### config.mk
export PLATFORM = ihp-sg13g2
export DESIGN_NAME = seg7_scan_mux
export DESIGN_NICKNAME = d
export VERILOG_FILES = /design/src/rtl/seg7_scan_mux.sv
export SDC_FILE = /design/constraint.sdc
export NUM_CORES = 1
export LEC_CHECK = 0
export ABC_AREA = 1
export BUFFER_PORTS_ARGS = -buffer_cell sg13g2_buf_4
export CAP_MARGIN = 20
export CORE_MARGIN = 20
export CORE_UTILIZATION = 25
export CTS_CLUSTER_DIAMETER = 100
export DETAILED_ROUTE_END_ITERATION = 16
export PLACE_DENSITY = 0.53
export SLEW_MARGIN = 15
export SYNTH_ARGS = -nofsm -noshare
export SYNTH_HDL_FRONTEND = slang
export SYNTH_SLANG_ARGS = --single-unit
### constraint.sdc
create_clock -name clk -period 1.5 [get_ports clk]
set_input_delay 0.375 -clock clk [delete_from_list [all_inputs] [get_ports clk]]
set_output_delay 0.375 -clock clk [all_outputs]
set_load 0.005 [all_outputs]
### src/rtl/seg7_scan_mux.sv
// Multiplexed N-digit hex 7-segment driver with frame-synchronous double buffering.
// Optional leading-zero blanking via `define SEG7_LEADING_ZERO_BLANK_EN.
module seg7_scan_mux #(
    parameter int DIGITS  = 4,
    parameter int CLK_DIV = 50000
) (
    input  logic                  clk,
    input  logic                  rst,
    input  logic                  enable,
    input  logic                  seg7all_on,
    input  logic [4*DIGITS-1:0]   value,
    input  logic [DIGITS-1:0]     dp_in,
    input  logic                  load,
    output logic [6:0]            seg,
    output logic                  dp,
    output logic [DIGITS-1:0]     an
);

    localparam int CW = $clog2(CLK_DIV);
    localparam int IW = (DIGITS > 1) ? $clog2(DIGITS) : 1;
    localparam logic [CW-1:0] CNT_MAX = CW'(CLK_DIV - 1);
    localparam logic [IW-1:0] IDX_MAX = IW'(DIGITS - 1);

    logic [CW-1:0]       cnt;
    logic [IW-1:0]       idx;
    logic                tick;
    logic                frame_end;
    logic                xfer;

    logic [4*DIGITS-1:0] disp_val;
    logic [DIGITS-1:0]   disp_dp;
    logic [4*DIGITS-1:0] pend_val;
    logic [DIGITS-1:0]   pend_dp;
    logic                pend_v;

    logic [3:0]          nib;
    logic                dsel;
    logic                blank;
    logic [DIGITS-1:0]   an_next;
    logic [6:0]          glyph;

    assign tick      = (cnt == CNT_MAX);
    assign frame_end = tick && (idx == IDX_MAX);
    // While dark there is no frame to tear, so pending data moves immediately.
    assign xfer      = pend_v && (frame_end || !enable);

    always_ff @(posedge clk) begin
        if (rst || !enable) begin
            cnt <= '0;
            idx <= '0;
        end else if (tick) begin
            cnt <= '0;
            idx <= (idx == IDX_MAX) ? '0 : idx + IW'(1);
        end else begin
            cnt <= cnt + CW'(1);
        end
    end

    always_ff @(posedge clk) begin
        if (rst) begin
            disp_val <= '0;
            disp_dp  <= '0;
            pend_val <= '0;
            pend_dp  <= '0;
            pend_v   <= 1'b0;
        end else begin
            if (xfer) begin
                disp_val <= pend_val;
                disp_dp  <= pend_dp;
            end
            if (load) begin
                pend_val <= value;
                pend_dp  <= dp_in;
                pend_v   <= 1'b1;
            end else if (xfer) begin
                pend_v   <= 1'b0;
            end
        end
    end

    always_comb begin
        nib     = 4'h0;
        dsel    = 1'b0;
        an_next = '1;
        for (int k = 0; k < DIGITS; k++) begin
            if (idx == IW'(k)) begin
                nib        = disp_val[4*k +: 4];
                dsel       = disp_dp[k];
                an_next[k] = 1'b0;
            end
        end
    end

`ifdef SEG7_LEADING_ZERO_BLANK_EN
    logic [DIGITS-1:0] zero_up;

    // zero_up[k]: nibble k and every nibble above it are zero.
    always_comb begin
        zero_up = '0;
        zero_up[DIGITS-1] = (disp_val[4*DIGITS-1 -: 4] == 4'h0);
        for (int k = DIGITS - 2; k >= 0; k--) begin
            zero_up[k] = zero_up[k+1] && (disp_val[4*k +: 4] == 4'h0);
        end
        blank = 1'b0;
        for (int k = 1; k < DIGITS; k++) begin
            if (idx == IW'(k)) begin
                blank = zero_up[k];
            end
        end
    end
`else
    assign blank = 1'b0;
`endif

    always_comb begin
        glyph = 7'h7F;
        unique case (nib)
            4'h0: glyph = 7'b1000000;
            4'h1: glyph = 7'b1111001;
            4'h2: glyph = 7'b0100100;
            4'h3: glyph = 7'b0110000;
            4'h4: glyph = 7'b0011001;
            4'h5: glyph = 7'b0010010;
            4'h6: glyph = 7'b0000010;
            4'h7: glyph = 7'b1111000;
            4'h8: glyph = 7'b0000000;
            4'h9: glyph = 7'b0011000;
            4'hA: glyph = 7'b0001000;
            4'hB: glyph = 7'b0000011;
            4'hC: glyph = 7'b1000110;
            4'hD: glyph = 7'b0100001;
            4'hE: glyph = 7'b0000110;
            4'hF: glyph = 7'b0001110;
        endcase
    end

    always_ff @(posedge clk) begin
        if (rst || !enable) begin
            seg <= 7'h7F;
            dp  <= 1'b1;
            an  <= '1;
        end else begin
            an <= an_next;
            if (seg7all_on) begin
                seg <= 7'h00;
                dp  <= 1'b0;
            end else begin
                seg <= blank ? 7'h7F : glyph;
                dp  <= ~dsel;
            end
        end
    end

endmodule

==> PnR_summary.wiki, run 1 <==
{| class="wikitable"
! Metric !! Value
|-
| Post-Route Skew || between 0.005 and 0.006 ns
|-
| Fillers || 1,481
|-
| Clock latency on the worst-skew pair || 0.29 ns
|-
| Failing checks || max-fanout violations
|-
| Fin crit period || between 1 and 1.5 ns
|-
| Biggest area consumer among synthesized cells || sg13g2_dfrbpq_1
|-
| Clock H-tree levels || 4
|-
| Clock tree from TritonCTS || built
|-
| RSZ-0062 raised after global routing || yes
|-
| Sequential area share after synthesis || 58.9%
|-
| Final hold viol count || 0
|-
| Clock network power share || 44.0%
|-
| Peak Freq || 729 MHz
|-
| Data arrival, critical path || 1.55 ns
|-
| WP data required || around 1.7 ns
|-
| Sequential cell fraction of total power || between 50% and 60%
|-
| Synthesis Warnings || 1
|-
| Average wire per standard cell || between 15 and 20 um
|-
| Antenna violations before repair || 0
|-
| Gate power share || roughly 4.4%
|-
| Die Wd || around 190 um
|-
| Run status || complete, but fails checks
|-
| Final RePlAce weighted congestion || approximately 0.5
|-
| Post-synthesis cell count || between 300 and 400
|-
| Antenna Nets Post-Route || 0
|-
| Kind of end point of the critical path || register
|-
| Starting Density || 26.1%
|-
| Worst-Margin Slew || 0.251 ns
|-
| Number of design-rule violations left by the first detailed-router iteration || 45
|-
| Number of distinct standard cells referenced by the synthesized netlist || 25
|-
| Hold WS || 0.215 ns
|-
| Switching part of the total power || between 10% and 20%
|-
| Post-detailed-routing wire length || between 10 and 15 mm
|-
| Number of synthesized register bits || 71
|-
| Most instantiated library cell after synthesis || sg13g2_dfrbpq_1
|-
| Antenna diode count || 0
|-
| Global-route wire length before repair || around 16 mm
|-
| Net count of the finished layout || around 540
|-
| Relative area change from synthesis to final layout || 34.8%
|-
| Die height || between 150 and 200 um
|-
| Tot Pwr || 0.00515 W
|-
| Via density per instance || 5.09
|-
| Slew headroom || 90.0%
|-
| Proportion of layout cells with a drive suffix above 1 || between 10% and 20%
|-
| Mapped cell area || slightly below 6000 um^2
|-
| Buffer depth of the longest clock path || 2
|-
| Power spent charging and discharging nets || around 0.00081 W
|-
| Port buffer count || 36
|-
| Via total after detailed routing || 2,666
|-
| Worst R2R Path Depth || 10
|-
| Min-Delay Path Class || in -> reg
|-
| Synth area leaders || sg13g2_dfrbpq_1 59%, sg13g2_o21ai_1 8.0%, sg13g2_a21oi_1 7.4%
|-
| Max-fanout violation count || 1
|-
| First-pass iteration count of the detailed router || 4
|-
| Maximum Capacitance Violations || 0
|-
| Element type at the critical path start || register
|-
| Total placed instance area || a little over 7000 um^2
|-
| Count of clock tree sinks || 71
|-
| Post-DP HPWL || about 8.2 mm
|-
| Worst Setup Path Type || reg -> reg
|-
| Finished Cell Area || 7950 um^2
|-
| IR Drop Worst-Case VDD || roughly 6.7 mV
|-
| Aggregate global-route resource usage || between 3 and 4%
|-
| Number of buffers inserted by hold repair at cts || 0
|-
| Max Transition Viols Final || 0
|-
| Ranking of synthesized cells by instance count || 71 x sg13g2_dfrbpq_1, 67 x sg13g2_inv_1, 52 x sg13g2_o21ai_1
|-
| Ratio of final minimum period to clock period || between 90% and 100%
|-
| Highest fanout seen on the critical path || 4
|-
| Buffer cell driving the clock tree root || sg13g2_buf_8
|-
| Number of cells traversed by the worst hold path || 2
|-
| Tap cells || 0
|-
| Total leakage power || approximately 950 nW
|-
| Grt ovf || 0
|-
| Final setup violation count || 0
|-
| DRC violations left || 0
|-
| Post-synthesis area per instance || around 16 um^2
|-
| Number of ports placed on the die boundary || 37
|-
| Share of Yosys cell area claimed by the top area cell type || 58.9%
|-
| Area enclosed by the die boundary || ~37,000 um^2
|-
| Total clock buffers created by CTS || 17
|-
| Summed negative setup slack over all endpoints || 0 ns
|-
| Pin count of the biggest net entering global routing || 17
|-
| Number of global-route vias before repair || 2,769
|-
| Most common flop cell mapped by yosys || sg13g2_dfrbpq_1
|-
| Post-CTS clock slew at the launch and capture registers of the worst setup and hold paths || about 0.03 ns
|-
| Total area of multi-input combinational cells || approximately 2000 um^2
|-
| Area taken by flip-flops and latches || 3480 um^2
|-
| Pwr/cell area || around 650 nW/um^2
|-
| Std-Cell Rows || 39
|-
| Core region area || approximately 23,000 um^2
|-
| Internal power || 0.00434 W
|}
-- layout make-up --
cell class,count,area share [%]
clock buffers,17,9.42
multi-input cells,212,24.5
clock inverters,9,0.616
tie cells,71,6.48
flip-flops and latches,71,43.7
repair buffers,76,10.5
inverters,68,4.84
-- per-stage QoR --
step,util (%),cells,worst slack [ns]
after CTS,35.0,520,0.0986
after detailed placement,31.4,494,0.122
after floorplan,-,438,0.186
after global routing,35.2,524,-0.00968
final,35.2,524,0.127
after global placement,31.4,494,0.126
-- placed cells by master, fill, tap and decap left out, types with 3 or more instances in the layout --
master           instances
sg13g2_dfrbpq_1         71
sg13g2_nand4_1           3
sg13g2_nand2_1          29
sg13g2_a22oi_1           4
sg13g2_nand3_1           9
sg13g2_buf_4            38
sg13g2_buf_16           16
sg13g2_a21oi_1          48
sg13g2_buf_2             3
sg13g2_nor2_1           25
sg13g2_nor3_1           15
sg13g2_buf_1            35
sg13g2_o21ai_1          52
sg13g2_tiehi            71
sg13g2_nor3_2            5
sg13g2_a21o_1            3
sg13g2_inv_1            75
sg13g2_nor2_2            3
-- what timing repair did --
item	CTS	global route
setup endpoints to repair	0	9
gates resized for setup	0	6
setup buffers	0	4
-- sequential cells by signal, indices dropped and copies added (netlist names) --
register / cells
dp: 1
an: 4
cnt: 16
disp_val: 16
pend_v: 1
pend_dp: 4
seg: 7
idx: 2
pend_val: 16
disp_dp: 4
-- path summary, 6_finish.rpt --
check,from,endpoint,slack [ns]
min,rst,pend_v,0.22
max reg2reg,cnt[0],cnt[15],0.13
max,cnt[0],cnt[15],0.13
min reg2reg,cnt[0],cnt[0],0.28
-- cell families after synthesis --
family / Yosys count / synth area share, %
AOI/OAI and AO/OA: 109 / 17.2
and+or+nand+nor: 101 / 14.7
buffers and inverters: 84 / 8.46
xor gates and xnor gates: 2 / 0.492
DFF: 71 / 58.9
other: 1 / 0.123
-- critical path, stage by stage, from the launching register on --
cell and delay, ns:
sg13g2_dfrbpq_1 0.20, sg13g2_nand2_2 0.08, sg13g2_nor3_2 0.16, sg13g2_nand4_1 0.12, sg13g2_buf_1 0.14, sg13g2_nor3_2 0.09, sg13g2_nand3_1 0.11, sg13g2_nor3_2 0.16
sg13g2_nand2_2 0.08, sg13g2_nand2b_2 0.03, sg13g2_nor2b_2 0.09
-- routing by layer --
| metal | vias up | global-route usage (%) | share of wire (%) | wire length (um) |
|---|---|---|---|---|
| Metal2 | 1141 | 8.83 | 51 | 5260 |
| Metal5 | - | 0 | 0 | 0 |
| Metal4 | 0 | 0 | 0.64 | 67 |
| Metal3 | 27 | 6.91 | 49 | 5070 |
| Metal1 | 1498 | - | - | - |
-- power groups by stage --
stage               clock network [W]  logic (W)  registers, W
floorplan                           0   0.000128       0.00267
global placement                    0   0.000220       0.00268
detailed placement                  0   0.000224       0.00268
CTS                           0.00232   0.000225       0.00266
global route                  0.00239   0.000260       0.00266
finish                        0.00227   0.000226       0.00266
Power figures use the tool's default switching activity.
==> inputs of run 2 (changes only) <==
==> constraint.sdc (replaced) <==
create_clock -name clk -period 1.5 [get_ports clk]
set_input_delay 0.075 -clock clk [delete_from_list [all_inputs] [get_ports clk]]
set_output_delay 0.075 -clock clk [all_outputs]
set_load 0.005 [all_outputs]
==> PnR_summary.wiki, run 2 (synthesized netlist as in run 1, its figures left out) <==
{| class="wikitable"
! Metric !! Value
|-
| Run status || complete, but fails checks (unchanged)
|-
| Failing checks || max-fanout violations (unchanged)
|-
| Post-CTS clock slew at the launch and capture registers of the worst setup and hold paths || 0.03 ns (about the same)
|-
| Post-detailed-routing wire length || 10.4 mm (about the same)
|-
| Net count of the finished layout || 561 (was 542)
|-
| Fin crit period || 1.38 ns (was 1.37 ns)
|-
| Port buffer count || 36 (unchanged)
|-
| Total area of multi-input combinational cells || 1940 um^2 (was 1950 um^2)
|-
| Grt ovf || 0 (unchanged)
|-
| Post-DP HPWL || 8.01 mm (was 8.16 mm)
|-
| IR Drop Worst-Case VDD || 53.4 mV (was 6.70 mV)
|-
| Final standard cell utilization of the core || 36.9% (was 35.2%)
|-
| Worst Setup Path Type || reg -> reg (unchanged)
|-
| Hold Path Origin || load (was rst)
|-
| Number of cells traversed by the worst hold path || 4 (was 2)
|-
| Worst-Margin Slew || 0.273 ns (was 0.251 ns)
|-
| Max-fanout violation count || 1 (unchanged)
|-
| Final worst setup slack || 0.125 ns (was 0.127 ns)
|-
| DRC violations left || 0 (unchanged)
|-
| Core region area || 22,600 um^2 (unchanged)
|-
| Buffer cell driving the clock tree root || sg13g2_buf_8 (unchanged)
|-
| Peak Freq || 727 MHz (was 729 MHz)
|-
| WP data required || 1.67 ns (about the same)
|-
| Starting Density || 26.1% (unchanged)
|-
| FF-to-FF Start || cnt[2] (was cnt[0])
|-
| Antenna violations before repair || 0 (unchanged)
|-
| Buffer depth of the longest clock path || 2 (unchanged)
|-
| Kind of end point of the critical path || register (unchanged)
|-
| Total leakage power || 937 nW (was 951 nW)
|-
| Clock H-tree levels || 4 (unchanged)
|-
| Average wire per standard cell || 19.1 um (was 19.8 um)
|-
| Maximum Capacitance Violations || 0 (unchanged)
|-
| Proportion of layout cells with a drive suffix above 1 || 14.2% (was 13.9%)
|-
| Final hold viol count || 0 (unchanged)
|-
| Number of design-rule violations left by the first detailed-router iteration || 58 (was 45)
|-
| Antenna Nets Post-Route || 0 (unchanged)
|-
| Pin count of the biggest net entering global routing || 17 (unchanged)
|-
| Min-Delay Path Class || in -> reg (unchanged)
|-
| Worst slack at placement || 0.0890 ns (was 0.122 ns)
|-
| Final RePlAce weighted congestion || 0.495 (was 0.497)
|-
| Die Wd || 194 um (unchanged)
|-
| Via density per instance || 4.92 (was 5.09)
|-
| Die height || 194 um (unchanged)
|-
| Worst R2R Path Depth || 11 (was 10)
|-
| Global-route wire length before repair || 16.5 mm (was 16.3 mm)
|-
| Top library cells by usage in the layout, fill and taps aside || 76 x sg13g2_inv_1, 71 x sg13g2_dfrbpq_1, 71 x sg13g2_tiehi, 52 x sg13g2_o21ai_1, 48 x sg13g2_a21oi_1 (was 75 x sg13g2_inv_1, 71 x sg13g2_dfrbpq_1, 71 x sg13g2_tiehi, 52 x sg13g2_o21ai_1, 48 x sg13g2_a21oi_1)
|-
| Std-Cell Rows || 39 (unchanged)
|-
| Clock latency on the worst-skew pair || 0.29 ns (about the same)
|-
| Element type at the critical path start || register (unchanged)
|-
| Antenna diode count || 0 (unchanged)
|-
| Aggregate global-route resource usage || 3.93% (was 3.89%)
|-
| Pwr/cell area || 624 nW/um^2 (was 648 nW/um^2)
|-
| Final setup violation count || 0 (unchanged)
|-
| Highest fanout seen on the critical path || 6 (was 4)
|-
| Ratio of final minimum period to clock period || 91.7% (was 91.5%)
|-
| Relative area change from synthesis to final layout || 41.1% (was 34.8%)
|-
| Total clock buffers created by CTS || 17 (unchanged)
|-
| Max Transition Viols Final || 0 (unchanged)
|-
| Via total after detailed routing || 2,669 (was 2,666)
|-
| Number of ports placed on the die boundary || 37 (unchanged)
|-
| Fillers || 1,456 (was 1,481)
|-
| Area enclosed by the die boundary || 37,500 um^2 (unchanged)
|-
| Most common cell after layout, fill and taps aside || sg13g2_inv_1 (unchanged)
|-
| Clock tree from TritonCTS || built (unchanged)
|-
| Count of clock tree sinks || 71 (unchanged)
|-
| Number of global-route vias before repair || 2,859 (was 2,769)
|-
| First-pass iteration count of the detailed router || 4 (unchanged)
|-
| Leading registers by flop count || cnt (16), disp_val (16), pend_val (16) (unchanged)
|-
| Tap cells || 0 (unchanged)
|-
| Critical path startpoint || cnt[2] (was cnt[0])
|-
| Slew headroom || 89.1% (was 90.0%)
|-
| Data arrival, critical path || 1.54 ns (was 1.55 ns)
|-
| Post-Route Skew || 0.00983 ns (was 0.00586 ns)
|-
| Hold WS || 0.106 ns (was 0.215 ns)
|-
| Area taken by flip-flops and latches || 3480 um^2 (unchanged)
|}
==> run 2: power by group <==
part	total [W]	internal, W	switching, W
Sequential	0.00266	0.00263	0.0000275
Clock	0.00227	0.00161	0.000656
Combinational	0.000268	0.000134	0.000134
==> run 2: repair_timing <==
| action | 4_1_cts | 5_1_grt |
|---|---|---|
| setup buffers | 0 | 1 |
| hold endpoints to repair | 23 | 0 |
| resized for setup | 0 | 8 |
| endpoints found under the setup margin | 0 | 20 |
| hold buffers | 25 | 0 |
==> run 2: final cells by class <==
type / count / area share, %
tie: 71 / 6.19
clock buffer: 17 / 9.00
timing repair buffer: 95 / 14.6
multi-input combinational: 212 / 23.3
sequential: 71 / 41.8
inverter: 68 / 4.60
clock inverter: 9 / 0.588
==> run 2: worst max-delay path, stage by stage (launching register included) <==
cell	delay, ns
sg13g2_dfrbpq_1	0.24
sg13g2_inv_8	0.04
sg13g2_nor3_2	0.13
sg13g2_inv_1	0.07
sg13g2_nor2_1	0.09
sg13g2_nand2_1	0.10
sg13g2_o21ai_1	0.15
sg13g2_nand2_2	0.09
sg13g2_buf_4	0.10
sg13g2_buf_1	0.10
sg13g2_o21ai_1	0.11
sg13g2_a21oi_1	0.05
==> run 2: worst paths after layout <==
| check | endpoint | slack, ns |
|---|---|---|
| worst max-delay path | disp_val[10] | 0.12 |
| worst min-delay path | pend_v | 0.11 |
| worst max register to register | disp_val[10] | 0.12 |
| worst min register to register | cnt[0] | 0.28 |
==> run 2: layer usage <==
| metal | share of wire [%] | vias up | routed length, um | track usage, % |
|---|---|---|---|---|
| Metal4 | 0.64 | 0 | 66 | 0 |
| Metal3 | 46 | 24 | 4750 | 6.40 |
| Metal1 | - | 1529 | - | - |
| Metal2 | 53 | 1116 | 5540 | 9.65 |
| Metal5 | 0 | - | 0 | 0 |
==> run 2: per-stage QoR <==
step           power [W]  instances   TNS, ns  area [um^2]
2_1_floorplan    0.00280        438         0         6410
3_3_place_gp     0.00290        491         0         7080
3_5_place_dp     0.00290        491         0         7080
4_1_cts          0.00524        542         0         8290
5_1_grt          0.00536        543  -0.00890         8320
6_report         0.00519        543         0         8320
==> inputs of run 3 (changes only) <==
- PLACE_DENSITY: 0.53 -> 0.49
- clock period: 1.5 -> 1.7 ns (I/O delays scaled with it)
==> PnR_summary.wiki, run 3 (synthesized netlist as in run 1, its figures left out) <==
{| class="wikitable"
! Metric !! Value
|-
| Run status || complete, but fails checks (unchanged)
|-
| Failing checks || max-fanout violations (unchanged)
|-
| Max Transition Viols Final || 0 (unchanged)
|-
| Kind of cell adding the most delay to the critical path || simple AND/OR/NAND/NOR gates (unchanged)
|-
| Die height || 194 um (unchanged)
|-
| Crit path cell chain || inv_1 > nor2_1 > inv_1 > nor2_1 > nor3_1 > nand2_1 > nand2_1 > nand2_1 > xnor2_1 > o21ai_1 (was inv_8 > nor3_2 > inv_1 > nor2_1 > nand2_1 > o21ai_1 > nand2_2 > buf_4 > buf_1 > o21ai_1 > a21oi_1)
|-
| Data arrival, critical path || 1.68 ns (was 1.54 ns)
|-
| Clock latency on the worst-skew pair || 0.29 ns (about the same)
|-
| Leading registers by flop count || cnt (16), disp_val (16), pend_val (16) (unchanged)
|-
| Aggregate global-route resource usage || 3.94% (was 3.93%)
|-
| Kind of end point of the critical path || register (unchanged)
|-
| Post-DP HPWL || 7.94 mm (was 8.01 mm)
|-
| Non-filler cells in the finished layout || 533 (was 543)
|-
| Highest fanout seen on the critical path || 5 (was 6)
|-
| Total area of multi-input combinational cells || 1920 um^2 (was 1940 um^2)
|-
| Count of clock tree sinks || 71 (unchanged)
|-
| Clock tree from TritonCTS || built (unchanged)
|-
| Max-fanout violation count || 1 (unchanged)
|-
| Worst-Margin Slew || 0.437 ns (was 0.273 ns)
|-
| Final hold viol count || 0 (unchanged)
|-
| DRC violations left || 0 (unchanged)
|-
| Via density per instance || 5.01 (was 4.92)
|-
| Post-detailed-routing wire length || 10.2 mm (was 10.4 mm)
|-
| Slowest cell delay on critical path || 0.31 ns (was 0.24 ns)
|-
| Final worst setup slack || 0.174 ns (was 0.125 ns)
|-
| Clock H-tree levels || 4 (unchanged)
|-
| Final RePlAce weighted congestion || 0.501 (was 0.495)
|-
| Grt ovf || 0 (unchanged)
|-
| Number of ports placed on the die boundary || 37 (unchanged)
|-
| IR Drop Worst-Case VDD || 4.61 mV (was 53.4 mV)
|-
| Net count of the finished layout || 551 (was 561)
|-
| Tap cells || 0 (unchanged)
|-
| Global-route wire length before repair || 16.6 mm (was 16.5 mm)
|-
| Relative area change from synthesis to final layout || 39.3% (was 41.1%)
|-
| Antenna Nets Post-Route || 0 (unchanged)
|-
| Starting Density || 26.1% (unchanged)
|-
| Final setup violation count || 0 (unchanged)
|-
| Port buffer count || 36 (unchanged)
|-
| Tot Pwr || 0.00457 W (was 0.00519 W)
|-
| WP data required || 1.86 ns (was 1.67 ns)
|-
| Average wire per standard cell || 19.2 um (was 19.1 um)
|-
| Number of design-rule violations left by the first detailed-router iteration || 64 (was 58)
|-
| Count of buffering cells on the critical path with inverters included || 2 (was 4)
|-
| Proportion of layout cells with a drive suffix above 1 || 12.8% (was 14.2%)
|-
| Post-Route Skew || 0.00588 ns (was 0.00983 ns)
|-
| First-pass iteration count of the detailed router || 4 (unchanged)
|-
| Core region area || 22,600 um^2 (unchanged)
|-
| Antenna violations before repair || 0 (unchanged)
|-
| Maximum Capacitance Violations || 0 (unchanged)
|-
| Area enclosed by the die boundary || 37,500 um^2 (unchanged)
|-
| Top library cells by usage in the layout, fill and taps aside || 76 x sg13g2_inv_1, 71 x sg13g2_dfrbpq_1, 71 x sg13g2_tiehi, 52 x sg13g2_o21ai_1, 48 x sg13g2_a21oi_1 (unchanged)
|-
| Peak Freq || 655 MHz (was 727 MHz)
|-
| Worst Setup Path Type || reg -> reg (unchanged)
|-
| Via total after detailed routing || 2,670 (was 2,669)
|-
| Finished Cell Area || 8220 um^2 (was 8320 um^2)
|-
| Total clock buffers created by CTS || 17 (unchanged)
|-
| Min-Delay Path Class || in -> reg (unchanged)
|-
| Most common cell after layout, fill and taps aside || sg13g2_inv_1 (unchanged)
|-
| Most frequent cell on the critical path || sg13g2_nand2_1 (was sg13g2_o21ai_1)
|-
| Buffer cell driving the clock tree root || sg13g2_buf_8 (unchanged)
|-
| Buffer depth of the longest clock path || 2 (unchanged)
|-
| Std-Cell Rows || 39 (unchanged)
|-
| Number of global-route vias before repair || 2,907 (was 2,859)
|-
| Cell depth of the worst setup path || 10 (was 11)
|-
| Pin count of the biggest net entering global routing || 17 (unchanged)
|-
| Number of instances resized during post-cts repair || 0 (unchanged)
|-
| RSZ-0062 raised after global routing || no
|-
| Total placed instance area || 7010 um^2 (was 7080 um^2)
|-
| # placed instances || 482 (was 491)
|-
| Worst slack at placement || 0.167 ns (was 0.0890 ns)
|-
| Crit-path slowest cell || sg13g2_nor3_1 (was sg13g2_dfrbpq_1)
|-
| Number of cells traversed by the worst hold path || 4 (unchanged)
|-
| Summed negative setup slack over all endpoints || 0 ns (unchanged)
|-
| Ratio of final minimum period to clock period || 89.7% (was 91.7%)
|-
| Area taken by flip-flops and latches || 3480 um^2 (unchanged)
|-
| Die Wd || 194 um (unchanged)
|-
| Post-CTS clock slew at the launch and capture registers of the worst setup and hold paths || 0.03 ns (about the same)
|-
| Pwr/cell area || 556 nW/um^2 (was 624 nW/um^2)
|-
| Antenna diode count || 0 (unchanged)
|-
| Slew headroom || 82.6% (was 89.1%)
|-
| Fin crit period || 1.53 ns (was 1.38 ns)
|-
| Worst R2R Path Depth || 10 (was 11)
|-
| Element type at the critical path start || register (unchanged)
|-
| Fillers || 1,464 (was 1,456)
|-
| Total leakage power || 942 nW (was 937 nW)
|}
==> run 3: area by class of cell <==
class / count / share of cell area (%)
clock buffer: 17 / 9.12
clock inverter: 9 / 0.596
inverter: 68 / 4.66
multi-input combinational: 212 / 23.3
sequential: 71 / 42.3
tie: 71 / 6.27
timing repair buffer: 85 / 13.7
==> run 3: path summary, 6_finish.rpt <==
kind,from,to,slack (ns)
worst max-delay path,idx[0],seg[3],0.17
worst min-delay path,enable,an[2],0.10
worst max register to register,idx[0],seg[3],0.17
worst min register to register,cnt[0],cnt[0],0.28
==> run 3: power breakdown <==
part | internal (W) | total, W | switching, W
sequential | 0.00232 | 0.00234 | 0.0000235
clock | 0.00142 | 0.00199 | 0.000572
combinational | 0.000115 | 0.000232 | 0.000116
total | 0.00386 | 0.00457 | 0.000712
==> run 3: per-layer routing <==
layer,vias to the layer above,track usage (%),routed length (um)
Metal1,1513,-,-
Metal2,1138,9.27,5310
Metal3,19,6.73,4840
Metal4,0,0,86
Metal5,-,0,0
==> run 3: what timing repair did <==
action                     CTS  global route
setup endpoints to repair    0             1
hold buffers                25             0
hold endpoints to repair    22             0
setup buffers                0             0
==> run 3: per-stage QoR <==
stage | util [%] | hold WS, ns
2_1_floorplan | - | 0.141
3_3_place_gp | 31.1 | 0.224
3_5_place_dp | 31.1 | 0.228
4_1_cts | 36.4 | 0.0800
5_1_grt | 36.4 | 0.0927
6_report | 36.4 | 0.101
==> run 3: tightest hold or removal path, cell delays in order <==
cell and delay, ns:
sg13g2_buf_4 0.06, sg13g2_nand2_1 0.04, sg13g2_inv_1 0.08, sg13g2_nand2_1 0.05
